[src/rtl/aes_stream_pkg.sv]
// Shared keystream table for the AES inverse-S-box stream cipher link.
// Both ends of the link look up the same table through keystream().
package aes_stream_pkg;

    localparam logic [7:0] INV_SBOX [0:255] = '{
        8'h52, 8'h09, 8'h6a, 8'hd5, 8'h30, 8'h36, 8'ha5, 8'h38, 8'hbf, 8'h40, 8'ha3, 8'h9e, 8'h81, 8'hf3, 8'hd7, 8'hfb,
        8'h7c, 8'he3, 8'h39, 8'h82, 8'h9b, 8'h2f, 8'hff, 8'h87, 8'h34, 8'h8e, 8'h43, 8'h44, 8'hc4, 8'hde, 8'he9, 8'hcb,
        8'h54, 8'h7b, 8'h94, 8'h32, 8'ha6, 8'hc2, 8'h23, 8'h3d, 8'hee, 8'h4c, 8'h95, 8'h0b, 8'h42, 8'hfa, 8'hc3, 8'h4e,
        8'h08, 8'h2e, 8'ha1, 8'h66, 8'h28, 8'hd9, 8'h24, 8'hb2, 8'h76, 8'h5b, 8'ha2, 8'h49, 8'h6d, 8'h8b, 8'hd1, 8'h25,
        8'h72, 8'hf8, 8'hf6, 8'h64, 8'h86, 8'h68, 8'h98, 8'h16, 8'hd4, 8'ha4, 8'h5c, 8'hcc, 8'h5d, 8'h65, 8'hb6, 8'h92,
        8'h6c, 8'h70, 8'h48, 8'h50, 8'hfd, 8'hed, 8'hb9, 8'hda, 8'h5e, 8'h15, 8'h46, 8'h57, 8'ha7, 8'h8d, 8'h9d, 8'h84,
        8'h90, 8'hd8, 8'hab, 8'h00, 8'h8c, 8'hbc, 8'hd3, 8'h0a, 8'hf7, 8'he4, 8'h58, 8'h05, 8'hb8, 8'hb3, 8'h45, 8'h06,
        8'hd0, 8'h2c, 8'h1e, 8'h8f, 8'hca, 8'h3f, 8'h0f, 8'h02, 8'hc1, 8'haf, 8'hbd, 8'h03, 8'h01, 8'h13, 8'h8a, 8'h6b,
        8'h3a, 8'h91, 8'h11, 8'h41, 8'h4f, 8'h67, 8'hdc, 8'hea, 8'h97, 8'hf2, 8'hcf, 8'hce, 8'hf0, 8'hb4, 8'he6, 8'h73,
        8'h96, 8'hac, 8'h74, 8'h22, 8'he7, 8'had, 8'h35, 8'h85, 8'he2, 8'hf9, 8'h37, 8'he8, 8'h1c, 8'h75, 8'hdf, 8'h6e,
        8'h47, 8'hf1, 8'h1a, 8'h71, 8'h1d, 8'h29, 8'hc5, 8'h89, 8'h6f, 8'hb7, 8'h62, 8'h0e, 8'haa, 8'h18, 8'hbe, 8'h1b,
        8'hfc, 8'h56, 8'h3e, 8'h4b, 8'hc6, 8'hd2, 8'h79, 8'h20, 8'h9a, 8'hdb, 8'hc0, 8'hfe, 8'h78, 8'hcd, 8'h5a, 8'hf4,
        8'h1f, 8'hdd, 8'ha8, 8'h33, 8'h88, 8'h07, 8'hc7, 8'h31, 8'hb1, 8'h12, 8'h10, 8'h59, 8'h27, 8'h80, 8'hec, 8'h5f,
        8'h60, 8'h51, 8'h7f, 8'ha9, 8'h19, 8'hb5, 8'h4a, 8'h0d, 8'h2d, 8'he5, 8'h7a, 8'h9f, 8'h93, 8'hc9, 8'h9c, 8'hef,
        8'ha0, 8'he0, 8'h3b, 8'h4d, 8'hae, 8'h2a, 8'hf5, 8'hb0, 8'hc8, 8'heb, 8'hbb, 8'h3c, 8'h83, 8'h53, 8'h99, 8'h61,
        8'h17, 8'h2b, 8'h04, 8'h7e, 8'hba, 8'h77, 8'hd6, 8'h26, 8'he1, 8'h69, 8'h14, 8'h63, 8'h55, 8'h21, 8'h0c, 8'h7d
    };

    function automatic logic [7:0] keystream(input logic [7:0] idx);
        return INV_SBOX[idx];
    endfunction

endpackage

[src/rtl/aes_stream_decipher_rx_fifo.sv]
// First-word-fall-through synchronous FIFO for plaintext bytes.
// A push into a full FIFO is accepted when a pop happens in the same cycle.
module byte_fifo_sync #(
    parameter int WIDTH = 8,
    parameter int DEPTH = 8
) (
    input  logic                     clk,
    input  logic                     reset_n,
    input  logic                     push,
    input  logic                     pop,
    input  logic [WIDTH-1:0]         din,
    output logic [WIDTH-1:0]         dout,
    output logic                     empty,
    output logic                     full,
    output logic [$clog2(DEPTH):0]   count
);

    localparam int AW = $clog2(DEPTH);

    logic [WIDTH-1:0] mem [DEPTH];
    logic [AW-1:0]    wr_ptr;
    logic [AW-1:0]    rd_ptr;
    logic             pop_ok;
    logic             push_ok;

    assign empty   = (count == '0);
    assign full    = (count == ($clog2(DEPTH)+1)'(DEPTH));
    assign pop_ok  = pop & ~empty;
    assign push_ok = push & (~full | pop_ok);
    assign dout    = mem[rd_ptr];

    // Storage write; contents need no reset since count gates visibility.
    always_ff @(posedge clk) begin
        if (push_ok) begin
            mem[wr_ptr] <= din;
        end
    end

    // Pointers and occupancy; DEPTH is a power of two so pointers wrap naturally.
    always_ff @(posedge clk or negedge reset_n) begin
        if (!reset_n) begin
            wr_ptr <= '0;
            rd_ptr <= '0;
            count  <= '0;
        end else begin
            if (push_ok) begin
                wr_ptr <= wr_ptr + 1'b1;
            end
            if (pop_ok) begin
                rd_ptr <= rd_ptr + 1'b1;
            end
            if (push_ok && !pop_ok) begin
                count <= count + 1'b1;
            end else if (pop_ok && !push_ok) begin
                count <= count - 1'b1;
            end
        end
    end

endmodule

[src/rtl/aes_stream_decipher_rx.sv]
// Receive-side keystream regeneration, decrypt XOR and plaintext buffering.
// The link has no backpressure, so bytes arriving into a full FIFO are dropped.
module aes_stream_decipher_rx
    import aes_stream_pkg::*;
#(
    parameter int FIFO_DEPTH = 8,
    parameter int CNT_W      = 16
) (
    input  logic             clk,
    input  logic             reset_n,
    input  logic             new_message,
    input  logic [7:0]       key,
    input  logic [7:0]       data_in,
    input  logic             valid_in,
    output logic [7:0]       data_out,
    output logic             valid_out,
    input  logic             ready_in,
    output logic             overflow,
    output logic [CNT_W-1:0] msg_count
);

    localparam logic [CNT_W-1:0] CNT_MAX = '1;
    localparam int               CW      = $clog2(FIFO_DEPTH) + 1;

    logic [7:0]    ks_ctr;
    logic [7:0]    plain;
    logic [7:0]    fifo_dout;
    logic          fifo_empty;
    logic          fifo_full;
    logic [CW-1:0] fifo_count;
    logic          pop;
    logic          push;
    logic          drop;

    assign plain     = data_in ^ keystream(ks_ctr);
    assign valid_out = ~fifo_empty;
    assign pop       = valid_out & ready_in;
    assign push      = valid_in & ((fifo_count < CW'(FIFO_DEPTH)) | pop);
    assign drop      = valid_in & fifo_full & ~pop;
    assign data_out  = valid_out ? fifo_dout : 8'h00;

    byte_fifo_sync #(
        .WIDTH (8),
        .DEPTH (FIFO_DEPTH)
    ) u_fifo (
        .clk     (clk),
        .reset_n (reset_n),
        .push    (push),
        .pop     (pop),
        .din     (plain),
        .dout    (fifo_dout),
        .empty   (fifo_empty),
        .full    (fifo_full),
        .count   (fifo_count)
    );

    // Keystream index free-runs every cycle to stay locked to the transmitter.
    always_ff @(posedge clk or negedge reset_n) begin
        if (!reset_n) begin
            ks_ctr <= 8'h00;
        end else if (new_message) begin
            ks_ctr <= key;
        end else begin
            ks_ctr <= ks_ctr + 8'h01;
        end
    end

    // Sticky drop flag; a new message starts clean, but a drop in that same
    // cycle belongs to the new message and still raises it.
    always_ff @(posedge clk or negedge reset_n) begin
        if (!reset_n) begin
            overflow <= 1'b0;
        end else if (new_message) begin
            overflow <= drop;
        end else if (drop) begin
            overflow <= 1'b1;
        end
    end

    // Saturating count of bytes accepted since the last message start.
    always_ff @(posedge clk or negedge reset_n) begin
        if (!reset_n) begin
            msg_count <= '0;
        end else if (new_message) begin
            msg_count <= push ? CNT_W'(1) : '0;
        end else if (push && msg_count != CNT_MAX) begin
            msg_count <= msg_count + 1'b1;
        end
    end

endmodule

[config.mk]
export PLATFORM = ihp-sg13g2
export DESIGN_NAME = aes_stream_decipher_rx
export DESIGN_NICKNAME = d
export VERILOG_FILES = /design/src/rtl/aes_stream_pkg.sv /design/src/rtl/aes_stream_decipher_rx_fifo.sv /design/src/rtl/aes_stream_decipher_rx.sv
export SDC_FILE = /design/constraint.sdc
export NUM_CORES = 1
export LEC_CHECK = 0
export BUFFER_PORTS_ARGS = -buffer_cell sg13g2_buf_2
export CELL_PAD_IN_SITES_DETAIL_PLACEMENT = 1
export CELL_PAD_IN_SITES_GLOBAL_PLACEMENT = 2
export CORE_ASPECT_RATIO = 0.7
export CORE_MARGIN = 25
export CORE_UTILIZATION = 41
export CTS_BUF_LIST = sg13g2_buf_16
export DETAILED_ROUTE_END_ITERATION = 10
export PLACE_DENSITY_LB_ADDON = 0.1
export SYNTH_ARGS = -nofsm -noshare
export SYNTH_HDL_FRONTEND = slang
export SYNTH_SLANG_ARGS = --single-unit
[constraint.sdc]
create_clock -name clk -period 1.8 [get_ports clk]
set_clock_uncertainty 0.1 [all_clocks]
set_input_delay 0 -clock clk [delete_from_list [all_inputs] [get_ports clk]]
set_output_delay 0 -clock clk [all_outputs]
set_load 0.005 [all_outputs]
* Yosys cells after proc, flatten, opt, wreduce, memory -nomap -nowiden
Memories as Yosys holds them, arrays and structs flattened.
Cells that the tools add are included.
** Operators by class
- Add/sub/neg operators :: 6
- $lt $le $gt $ge :: 2
- Equal/unequal tests :: 2
- Mux-type cells :: 13
- Bitwise logic cells :: 13
- Reduce and logical (&&, ||, !) cells :: 9
** Operators by type and width (number)
- 16-bit two-way mux :: 2
- 8-bit two-way mux :: 4
- 16-bit by 1-bit adder with 16-bit output (second input constant) :: 1
- 16-bit != test (second input constant) :: 1
- 9-bit greater-or-equal comparator (second input constant) :: 1
- 8-bit inverter with 9-bit output :: 1
- 8-bit by 1-bit adder with 8-bit output (second input constant) :: 1
- 4-bit two-way mux :: 2
- 8-bit bitwise XOR :: 1
- 3-bit by 1-bit adder with 3-bit output (second input constant) :: 2
- 1-bit AND :: 6
- 2-bit nonzero test :: 3
- 1-bit two-way mux :: 5
- 4-bit by 1-bit adder with 4-bit output (second input constant) :: 1
- 4-bit == test (second input constant) :: 1
- 4-bit logical NOT :: 1
- 4-bit < comparator (second input constant) :: 1
- 4-bit by 1-bit subtractor with 4-bit output (second input constant) :: 1
- 1-bit logical AND :: 3
- 1-bit inverter :: 3
- 1-bit logical NOT :: 2
- 1-bit bitwise OR :: 2
** Storage, ports and cells
- Register bits :: 35
- RAM bits :: 64
- Bits in read-only memories :: 2048
- Input bits :: 21
- Output and inout port bits :: 26
- Logic and storage cells :: 53
- Memories :: 2
** Memory list
- (no name shown) :: depth 256, width 8, read ports 1, clocked after Yosys merged registers in 0, write ports 0, line aes_stream_pkg.sv:25 : return INV_SBOX[idx];
- u_fifo.mem :: depth 8, width 8, read ports 1, clocked after Yosys merged registers in 0, write ports 1, line aes_stream_decipher_rx_fifo.sv:20 : logic [WIDTH-1:0] mem [DEPTH];

* Longest topological paths before layout
Gate-level depths: netlist (run 1).
- Word-level depth :: 10
- Gate-level depth with buffers :: 13

* By module
Synthesis (run 1) repeated with hierarchy kept, for this count alone.
** Second synthesis, totals
- Cells, all modules :: 1021
- Area total of the unflattened synthesis :: 15526.3 µm²
** By module, submodules not included
- aes_stream_decipher_rx :: instances 1, cells an instance 777, area each 8985.5 µm²
- byte_fifo_sync :: instances 1, cells an instance 244, area each 6540.8 µm²

* Worst setup path after synthesis (run 1)
No wires, ideal clock.
- Path type :: flip-flop to flip-flop
- Start :: register ks_ctr[3]
- End :: memory u_fifo.mem[0][4]
- Data arrival time :: 1.332 ns
- Required time :: 1.565 ns
- Slack :: 0.232 ns
- Stages on the path, launching flop included :: 13
- Path buffers :: 5
- Cell sequence :: dfrbpq_1 -> buf_16 -> buf_16 -> nand2b_1 -> buf_4 -> o21ai_1 -> mux4_1 -> o21ai_1 -> buf_4 -> or2_1 -> buf_8 -> o21ai_1 -> nor4_2
** Between the ends
- Word-level cells in the longest chain between the ends :: 5
** Ends and longest elaborated chain
- from (decl) :: line aes_stream_decipher_rx.sv:25 : logic [7:0] ks_ctr;
- from (signal assigned) :: line aes_stream_decipher_rx.sv:62 : ks_ctr <= key;
- from (signal assigned) :: line aes_stream_decipher_rx.sv:64 : ks_ctr <= ks_ctr + 8'h01;
- 8-bit inverter with 9-bit output (implied by the code) :: line aes_stream_pkg.sv:25
- memory 256 x 8 bit
- 8-bit two-way mux (implied by the code) (2 in a row) :: line aes_stream_pkg.sv:25
- 8-bit bitwise XOR :: line aes_stream_decipher_rx.sv:35 : assign plain = data_in ^ keystream(ks_ctr);
- to (decl) :: line aes_stream_decipher_rx_fifo.sv:20
Every way passes these cells. The select of a mux whose other input is x is not followed.

* Final worst setup path (run 1)
- Start :: register ks_ctr[2]
- End :: memory u_fifo.mem[2][2]
Same word-level chain as after synthesis.

==> impl_results.md, run 1 <==
* Number of global-route vias before repair at between 10,000 and 15,000
* GRT Util Overall at 11.4%
* Vias/cell at roughly 6.7
* Initial antenna violation count at 0
* Drt pass-1 iters at 6
* P_leak at roughly 1300 nW
* Final Hold Violating Endpoints at 0
* Most frequent cells in the layout: buf_1, o21ai_1, buf_2
* Placed cell count at 1,644
* Syn Area/Cell at 13.7 sq um
* Worst slack, placed at -0.318 ns
* Clock latency on the worst-skew pair at between 0.2 and 0.25 ns
* Yosys reg bits at 99
* Post-Synthesis Cells at 1,350
* Clk pin slew, worst setup/hold paths at about 0.030 ns
* Pwr/cell area at roughly 500 nW/um^2
* Most common cell after layout, fill and taps aside: buf_1
* Achievable Freq at between 500 and 600 MHz
* Via count at between 10,000 and 15,000
* Critical Path RT at ~1.8 ns
* Area post-placement at 20,600 sq um
* Register-to-Register Path Depth at 11
* Post-synthesis cell type count at 41
* Worst Hold Endpoint: u_fifo.mem[0][1]$_DFFE_PP_
* Layout Nets at 1,764
* Max H-tree Level at 4
* Die H at 227 microns
* Share of post-route cells with drive strength above 1 at between 20% and 30%
* VDD IR max at roughly 9400 uV
* Kind of start point of the critical path: register
* Synthesized cell area at 18,400 sq um
* Final setup viols at 46
* Worst hold-check path type: input pin to register
* Rel. slew slack at a little under nine tenths
* Hold-critical path depth at 4
* Sequential-to-total area share from yosys stat at 26.3%
* Nature of the critical path endpoint: register
* I/O pins at 47
* Largest net degree at the start of global routing at 17
* Crit Path Class: register to register
* Total Negative Setup Slacks at -3.05 ns
* Die outline width at just over 300 microns
* Die area at about 69,000 sq um
* Routability cong. at 0.561
* Detailed Place HPWL at ~48 mm
* WL final at ~62 mm
* Cts bufs inserted at 17
* Final Cycle Share at 107%
* Starting Density at between 40% and 50%
* Fin worst setup slack at -0.129 ns
* Pins over their fanout limit at 1
* CTS Sinks at 99
* Clock Root Buffer: buf_16
* Post-layout util at between 50 and 60%
* Hold Slack at roughly 0.040 ns
* Final Max Slew Viols at 0
* Final ANT Viol Nets at 0
* Crit-path cells: buf_8 > buf_16 > nor2_2 > buf_2 > a221oi_1 > o21ai_1 > a221oi_1 > buf_4 > buf_8 > or4_1 > nand3_1
* Worst Setup SP: ks_ctr[2]$_DFF_PN0_
* Failing checks: max-fanout violations, negative setup slack
* Post-synth top flop: dfrbpq_1
* Worst Path Arrival at around 1.9 ns
* RSZ-0062 raised after global routing: yes
* Fin cells at around 1,800
* DRC errors left at 0
* Outcome: finished with violations
* Slowest stage delay, CP at about 0.31 ns
* Max Buffers Root-to-Sink at 2
* Min-delay src: data_in[1]
* Design Area, Final at ~23,000 sq um
* Ant. Diodes at 0
* R2R Path Start: ks_ctr[2]$_DFF_PN0_
* DRT iter0 DRCs at ~860
* Drt wl/cell at approximately 35 microns
* Slowest cell on crit path: a221oi_1
* Final Power at between 10 and 15 mW
* GRT overflow at 0
* Synthesis Warnings at 1
* CP Max Fanout at 8
* First-pass GRT wire length at between 90 and 100 mm
* Area delta synth->final at 25.3%
* R2r endpoint: u_fifo.mem[2][2]$_DFFE_PP_
* CTS tree: done
* R2R Setup Slk at -0.13 ns
* Port Buf Inserts at 46
* Final min period at between 1.5 and 2 ns
* Actual slew at the worst max-slew pin at around 0.35 ns
* Core area at between 40,000 and 50,000 sq um
* Row count at 46
* Maximum capacitance violations at 0
* Tap cells at 0
logic make-up (layout without fill, tap and decap cells):
logic type / Yosys count / after routing / synth area share, %
and+or+nand+nor: 614 / 614 / 31.7
AOI/OAI and AO/OA: 377 / 377 / 21.4
other: 1 / 64 / 0.0394
xor gates and xnor gates: 28 / 28 / 2.20
DFF: 99 / 99 / 26.3
muxes: 21 / 21 / 3.91
buffers and inverters: 210 / 551 / 14.5
worst max path at each step:
stage	slack [ns]	endpoint	depth (start not counted)
2_1_floorplan	0.23	u_fifo.mem[0][4]$_DFFE_PP_	12
3_3_place_gp	-0.14	u_fifo.mem[3][0]$_DFFE_PP_	12
3_5_place_dp	-0.32	u_fifo.mem[2][2]$_DFFE_PP_	12
4_1_cts	-0.08	u_fifo.mem[2][2]$_DFFE_PP_	11
5_1_grt	-0.24	u_fifo.mem[6][3]$_DFFE_PP_	13
6_report	-0.13	u_fifo.mem[2][2]$_DFFE_PP_	11
synthesized netlist by cell type (4+ instances only):
| master | instances | share of area (%) |
|---|---|---|
| a221oi_1 | 64 | 5.0 |
| and3_1 | 8 | 0.55 |
| nor3_1 | 33 | 1.6 |
| a22oi_1 | 69 | 4.1 |
| nand4_1 | 34 | 2.0 |
| nor2b_1 | 15 | 0.74 |
| nor2_1 | 94 | 3.7 |
| buf_1 | 60 | 2.4 |
| nor4_1 | 5 | 0.30 |
| nand2b_2 | 7 | 0.55 |
| o21ai_1 | 154 | 7.6 |
| and2_1 | 47 | 2.3 |
| nor3_2 | 7 | 0.62 |
| nor4_2 | 10 | 1.2 |
| mux4_1 | 17 | 3.5 |
| or3_1 | 6 | 0.41 |
| nand2_1 | 124 | 4.9 |
| dfrbpq_1 | 99 | 26 |
| xnor2_1 | 19 | 1.5 |
| and4_1 | 16 | 1.3 |
| or2_1 | 25 | 1.2 |
| inv_1 | 24 | 0.71 |
| nand2_2 | 5 | 0.30 |
| nand2b_1 | 44 | 2.2 |
| nand3b_1 | 9 | 0.62 |
| nor2b_2 | 10 | 0.69 |
| buf_2 | 38 | 1.9 |
| buf_8 | 35 | 4.5 |
| a21oi_1 | 76 | 3.7 |
| buf_16 | 6 | 1.5 |
| mux2_1 | 4 | 0.39 |
| a21o_1 | 13 | 0.90 |
| or4_1 | 28 | 2.2 |
| nand3_1 | 78 | 3.8 |
| xor2_1 | 9 | 0.71 |
| buf_4 | 43 | 3.4 |
| nor2_2 | 9 | 0.53 |
report_power, final:
group	switching [mW]	total [mW]	internal [mW]
clock network	0.721	2.11	1.38
registers	0.418	4.48	4.06
logic	2.50	4.89	2.39
area by class of cell:
| cell class | count | area (sq um) |
|---|---|---|
| Inverter | 28 | 163 |
| Clock buffer | 17 | 771 |
| Multi-Input combinational cell | 1040 | 11100 |
| Clock inverter | 13 | 70.8 |
| Fill cell | 3232 | 20900 |
| Timing Repair Buffer | 493 | 5680 |
| Tie cell | 64 | 464 |
| Sequential cell | 99 | 4860 |
routing by layer:
layer   global-route usage, %  routed length [microns]  part of all wire (%)
Metal5                  0.152                      405                  0.66
Metal3                   21.5                    31800                    52
Metal4                  0.112                     1800                   2.9
Metal2                   24.2                    27800                    45
registers in the layout, summed over array words and instances, names as in the netlist:
name,cells
u_fifo.mem,64
u_fifo.rd_ptr,3
u_fifo.wr_ptr,3
u_fifo.count,4
msg_count,16
ks_ctr,8
overflow,1
critical path: cells and delay by family (launching register included):
| family | cells | cell delay [ns] |
|---|---|---|
| and+or+nand+nor | 3 | 0.19 |
| DFF | 1 | 0.22 |
| buffers and inverters | 5 | 0.60 |
| AOI/OAI and AO/OA | 3 | 0.67 |
what timing repair did:
item                       in CTS  in global routing
hold endpoints to repair       36                  0
setup endpoints to repair      64                 64
gates resized for setup        58                 82
hold buffers                   19                  0
pin swaps                      34                 56
setup buffers                  41                 23
Power figures use the tool's default switching activity.
==> inputs of run 2 (changes only) <==
CORE_UTILIZATION = 37   (was 41)
clock period = 1.58 ns   (was 1.8 ns; I/O delays follow)
==> run 2 against run 1 <==
Net effect: cell area increased by 6.3%; critical path depth up 2; register-to-register slack lost 0.23 ns; combinational power rose by 22%; clock power is 16% higher; sequential power rose by 13%; hold slack got worse by 0.0071 ns; largest power group unchanged; the flow still finishes with violations (max-fanout violations, negative setup slack).
==> impl_results.md, run 2 (synthesized netlist as in run 1, its figures left out) <==
* Row count at 49 (+6.5%)
* Cts bufs inserted at 17 (unchanged)
* Core area at 49,300 sq um (+12%)
* Max H-tree Level at 4 (unchanged)
* Die H at 237 microns (+4.1%)
* GRT Util Overall at 11.3% (-0.15 points)
* Most common cell after layout, fill and taps aside: buf_1
* Via count at 12,300 (+4.9%)
* Fin worst setup slack at -0.360 ns (-0.231 ns)
* CTS Sinks at 99 (unchanged)
* Routability cong. at 0.561 (about the same)
* Pwr/cell area at 549 nW/um^2 (+11%)
* Post-layout util at 49.8% (-2.8 points)
* Area post-placement at 21,800 sq um (+5.9%)
* Actual slew at the worst max-slew pin at 0.327 ns (-0.0272 ns)
* First-pass GRT wire length at 96.7 mm (+6.0%)
* Final Max Slew Viols at 0 (unchanged)
* Most flop-heavy register: u_fifo.mem
* Clock latency on the worst-skew pair at 0.24 ns (about the same)
* Multi-input gate area at 11,100 sq um (+0.43%)
* Crit Path Class: register to register
* Initial antenna violation count at 0 (unchanged)
* CTS tree: done
* Worst hold-check path type: input pin to register
* Drt pass-1 iters at 4 (-2)
* Largest net degree at the start of global routing at 17 (unchanged)
* Critical Path RT at 1.58 ns (-0.21 ns)
* Worst slack, placed at -0.458 ns (-0.141 ns)
* Hold-critical path depth at 3 (-1)
* GRT overflow at 0 (unchanged)
* Pins over their fanout limit at 1 (unchanged)
* Detailed Place HPWL at 52.2 mm (+7.7%)
* Vias/cell at 6.62 (-0.69%)
* Register Area at 4860 sq um (unchanged)
* Most frequent cells in the layout: buf_1, o21ai_1, buf_2
* R2R Path Start: ks_ctr[2]$_DFF_PN0_
* Achievable Freq at 515 MHz (-0.58%)
* Total Negative Setup Slacks at -15.72 ns (-12.67 ns)
* Clk pin slew, worst setup/hold paths at 0.03 ns (about the same)
* Layout Nets at 1,863 (+5.6%)
* Final ANT Viol Nets at 0 (unchanged)
* Fin cells at 1,853 (+5.6%)
* Largest regs: u_fifo.mem (64), msg_count (16), ks_ctr (8)
* Min-delay src: data_in[4]
* DRC errors left at 0 (unchanged)
* Design Area, Final at 24,500 sq um (+6.3%)
* Maximum capacitance violations at 0 (unchanged)
* Placed cell count at 1,750 (+6.4%)
* P_leak at 1550 nW (+21%)
* Rel. slew slack at 87.0% (+1.1 points)
* DRT iter0 DRCs at 870 (+1.8%)
* Max Buffers Root-to-Sink at 2 (unchanged)
* Final Hold Violating Endpoints at 0 (unchanged)
* Tap cells at 0 (unchanged)
* Port Buf Inserts at 46 (unchanged)
* RSZ-0062 raised after global routing: yes
* Worst Hold Endpoint: u_fifo.mem[3][4]$_DFFE_PP_
* Starting Density at 37.4% (-4.6 points)
* Hold Slack at 0.0329 ns (-0.00713 ns)
* Clock Root Buffer: buf_16
* Register-to-Register Path Depth at 13 (+2)
* Failing checks: max-fanout violations, negative setup slack
* I/O pins at 47 (unchanged)
* Final setup viols at 64 (+39%)
* R2r endpoint: u_fifo.mem[3][3]$_DFFE_PP_
* Ant. Diodes at 0 (unchanged)
* R2R Setup Slk at -0.36 ns (-0.23 ns)
* Final Power at 13.5 mW (+17%)
* Die area at 75,000 sq um (+8.7%)
* VDD IR max at 15,200 uV (+61%)
* CP Max Fanout at 8 (unchanged)
* WL final at 66.8 mm (+8.1%)
* Worst Path Arrival at 1.94 ns (+0.02 ns)
* Die outline width at 317 microns (+4.4%)
* Layout fillers at 3,550 (+9.8%)
* Nature of the critical path endpoint: register
* Area delta synth->final at 33.1%
* Outcome: finished with violations
* Max reg flops at 64 (unchanged)
* Number of global-route vias before repair at 12,500 (+4.4%)
* Share of post-route cells with drive strength above 1 at 23.2% (+1.9 points)
* Final min period at 1.94 ns (+0.0113 ns)
* Drt wl/cell at 36.1 microns (+2.3%)
* Final Cycle Share at 123% (+16 points)
* Kind of start point of the critical path: register
## run 2: cell count changes in the layout (fill, tap and decap cells not counted), moves of 3 or more
cell	before	now
buf_1	219	269
nor3_2	9	15
inv_4	1	4
nor3_1	31	25
buf_2	141	152
buf_8	70	97
buf_4	37	43
buf_16	24	28
## run 2: layout make-up
type / instances / area share, %
inverters: 28 / 0.724
repair buffers: 592 / 28.8
clock buffers: 17 / 3.14
multi-input cells: 1040 / 45.4
flip-flops and latches: 99 / 19.8
tie cells: 64 / 1.89
clock inverters: 13 / 0.288
## run 2: power breakdown
part / internal (mW) / total [mW] / switching, mW
logic: 2.97 / 5.97 / 3.00
clock network: 1.58 / 2.44 / 0.864
registers: 4.63 / 5.07 / 0.442
total: 9.18 / 13.5 / 4.31
## run 2: layer usage
layer	part of all wire (%)	routed length [microns]	track usage (%)
Metal2	45	30200	24.3
Metal3	51	34100	20.9
Metal4	3.4	2270	0.0693
Metal5	0.29	192	0.135
## run 2: how the worst max path moves through the flow
stage          slack (ns)                         end  cells after the start                 from
4_1_cts             -0.27  u_fifo.mem[7][0]$_DFFE_PP_                     11  ks_ctr[2]$_DFF_PN0_
3_3_place_gp        -0.41  u_fifo.mem[5][6]$_DFFE_PP_                     11  ks_ctr[3]$_DFF_PN0_
5_1_grt             -0.44  u_fifo.mem[3][4]$_DFFE_PP_                     10  ks_ctr[3]$_DFF_PN0_
2_1_floorplan        0.01  u_fifo.mem[0][4]$_DFFE_PP_                     12  ks_ctr[3]$_DFF_PN0_
6_report            -0.36  u_fifo.mem[3][3]$_DFFE_PP_                     13  ks_ctr[2]$_DFF_PN0_
3_5_place_dp        -0.46  u_fifo.mem[4][6]$_DFFE_PP_                     11  ks_ctr[3]$_DFF_PN0_
## run 2: repair_timing
| action | 4_1_cts | 5_1_grt |
|---|---|---|
| hold endpoints to repair | 37 | 0 |
| setup buffers | 22 | 33 |
| hold buffers | 20 | 0 |
| setup endpoints to repair | 64 | 68 |
| gates resized for setup | 87 | 90 |
| pin swaps | 56 | 66 |
## run 2: critical path, stage by stage, from the launching register on
cell	delay [ns]
dfrbpq_2	0.23
buf_8	0.10
buf_8	0.07
nor2b_2	0.15
buf_4	0.13
buf_8	0.08
nand2_1	0.07
nand4_1	0.08
a221oi_1	0.09
a221oi_1	0.26
buf_4	0.20
buf_8	0.09
or4_1	0.08
nand3_1	0.08
==> inputs of run 3 (changes only) <==
SETUP_SLACK_MARGIN = 0.5   (was unset)
==> run 3 against run 2 <==
Net effect: the run still ends with max-fanout violations, negative setup slack unresolved; sequential share of layout area is 0.51 points lower; sequential cell count stayed put; maximum frequency is 0.46% higher; cell area is 3.4% higher; combinational power is 6.9% higher; routed wire length is 1.3% lower; core utilization is 1.7 points higher; power is 3.0% higher; via count is 1.2% lower; largest cell class unchanged.
==> impl_results.md, run 3 (synthesized netlist as in run 1, its figures left out) <==
* Share of post-route cells with drive strength above 1 at 25.2% (+2.0 points)
* Achievable Freq at 518 MHz (+0.46%)
* Post-layout util at 51.4% (+1.7 points)
* Wire length on Metal3 at 34.3 mm (+0.45%)
* Fin cells at 1,904 (+2.8%)
* Routability cong. at 0.538 (-4.1%)
* Final ANT Viol Nets at 0 (unchanged)
* Largest net degree at the start of global routing at 17 (unchanged)
* Final Cycle Share at 122% (-0.56 points)
* Fin worst setup slack at -0.352 ns (+0.00885 ns)
* Metal4 WL at 1.59 mm (-30%)
* Final Max Slew Viols at 0 (unchanged)
* VDD IR max at 18,000 uV (+19%)
* Clock Root Buffer: buf_16
* CTS tree: done
* Actual slew at the worst max-slew pin at 0.320 ns (-0.00647 ns)
* Drt pass-1 iters at 5 (+1)
* Die outline width at 317 microns (unchanged)
* First-pass GRT wire length at 96.6 mm (about the same)
* Clk pin slew, worst setup/hold paths at 0.03 ns (about the same)
* DRC errors left at 0 (unchanged)
* Detailed Place HPWL at 50.7 mm (-2.8%)
* Worst hold-check path type: input pin to register
* GRT Util Overall at 11.2% (-0.048 points)
* Starting Density at 37.4% (unchanged)
* Vias/cell at 6.37 (-3.8%)
* Pwr/cell area at 547 nW/um^2 (-0.39%)
* CTS Sinks at 99 (unchanged)
* Clock latency on the worst-skew pair at 0.24 ns (about the same)
* Most common cell after layout, fill and taps aside: buf_1
* GRT overflow at 0 (unchanged)
* Placed cell count at 1,740 (-0.57%)
* Ant. Diodes at 0 (unchanged)
* Nature of the critical path endpoint: register
* I/O pins at 47 (unchanged)
* Critical Path RT at 1.57 ns (about the same)
* Row count at 49 (unchanged)
* Worst Path Arrival at 1.92 ns (-0.02 ns)
* Area delta synth->final at 37.6%
* Layout Nets at 1,912 (+2.6%)
* Die H at 237 microns (unchanged)
* Routed length on Metal2 at 30.0 mm (-0.79%)
* Largest regs: u_fifo.mem (64), msg_count (16), ks_ctr (8)
* Max H-tree Level at 4 (unchanged)
* Number of global-route vias before repair at 12,700 (+1.1%)
* Drt wl/cell at 34.6 microns (-4.0%)
* Rel. slew slack at 87.2% (+0.26 points)
* Initial antenna violation count at 0 (unchanged)
* DRT iter0 DRCs at 674 (-23%)
* CP Max Fanout at 8 (unchanged)
* Kind of start point of the critical path: register
* WL final at 65.9 mm (-1.3%)
* RSZ-0062 raised after global routing: yes
* Pins over their fanout limit at 1 (unchanged)
* Outcome: finished with violations
* Port Buf Inserts at 46 (unchanged)
* Core area at 49,300 sq um (unchanged)
* Final Hold Violating Endpoints at 0 (unchanged)
* Crit Path Class: register to register
* Die area at 75,000 sq um (unchanged)
* Maximum capacitance violations at 0 (unchanged)
* Failing checks: max-fanout violations, negative setup slack
* Tap cells at 0 (unchanged)
* Max Buffers Root-to-Sink at 2 (unchanged)
* Via count at 12,100 (-1.2%)
* Most frequent cells in the layout: buf_1, o21ai_1, buf_2
* P_leak at 1510 nW (-2.7%)
* Final setup viols at 64 (unchanged)
* Cts bufs inserted at 17 (unchanged)
* Max reg flops at 64 (unchanged)
* Most flop-heavy register: u_fifo.mem
* Final min period at 1.93 ns (-0.00885 ns)
* Post-CTS Hold Buffers at 23 (+15%)
-- run 3: layer usage --
| metal | part of all wire, % | GRT usage (%) |
|---|---|---|
| Metal5 | 0.10 | 0 |
| Metal4 | 2.4 | 0.0635 |
| Metal3 | 52 | 21.2 |
| Metal2 | 45 | 23.9 |
-- run 3: final cells by class --
type	instances	area [sq um]
Clock buffer	17	771
Sequential cell	99	4900
Tie cell	64	464
Fill cell	3506	24000
Clock inverter	15	81.6
Multi-Input combinational cell	1040	11300
Timing Repair Buffer	641	7670
Inverter	28	205
-- run 3: worst paths after layout --
check,cells past startpoint,endpoint,from,slack (ns)
max,11,u_fifo.mem[7][2]$_DFFE_PP_,ks_ctr[4]$_DFF_PN0_,-0.35
min,4,u_fifo.wr_ptr[0]$_DFFE_PN0P_,valid_in,0.0008
max reg2reg,11,u_fifo.mem[7][2]$_DFFE_PP_,ks_ctr[4]$_DFF_PN0_,-0.35
min reg2reg,2,overflow$_DFFE_PN0P_,overflow$_DFFE_PN0P_,0.19
max in group asynchronous,4,ks_ctr[1]$_DFF_PN0_,reset_n,0.64
min in group asynchronous,2,msg_count[14]$_DFFE_PN0P_,reset_n,0.28
-- run 3: metrics by stage --
step | TNS (ns) | worst slack (ns) | total power [mW] | hold slack (ns) | area [sq um]
floorplan | 0 | 0.0583 | 8.49 | -0.00299 | 19300
global placement | -16.22 | -0.359 | 10.3 | 0.0688 | 21900
detailed placement | -17.35 | -0.392 | 10.4 | 0.0726 | 21900
CTS | -19.25 | -0.354 | 13.5 | -0.0420 | 24400
global route | -25.69 | -0.476 | 14.5 | -0.0216 | 25400
finish | -17.75 | -0.352 | 13.9 | 0.000788 | 25400
-- run 3: critical path: stages, from the launching register on --
cell      delay (ns)
dfrbpq_2        0.30
buf_8           0.15
buf_8           0.10
buf_1           0.08
nor2_1          0.04
a221oi_1        0.18
a221oi_1        0.17
a221oi_1        0.24
buf_8           0.17
buf_2           0.08
or4_1           0.09
nand3_1         0.08
-- run 3: timing repair --
item | in CTS | in global routing
hold endpoints to repair | 57 | 1
cloned | 0 | 0
setup buffers | 70 | 39
gates resized for setup | 121 | 95
pin swaps | 69 | 78
endpoints found under the setup margin | 96 | 100
-- run 3: power breakdown --
part	switching (mW)	internal [mW]
Clock	0.860	1.58
Sequential	0.426	4.64
Combinational	3.11	3.27
Total	4.39	9.50
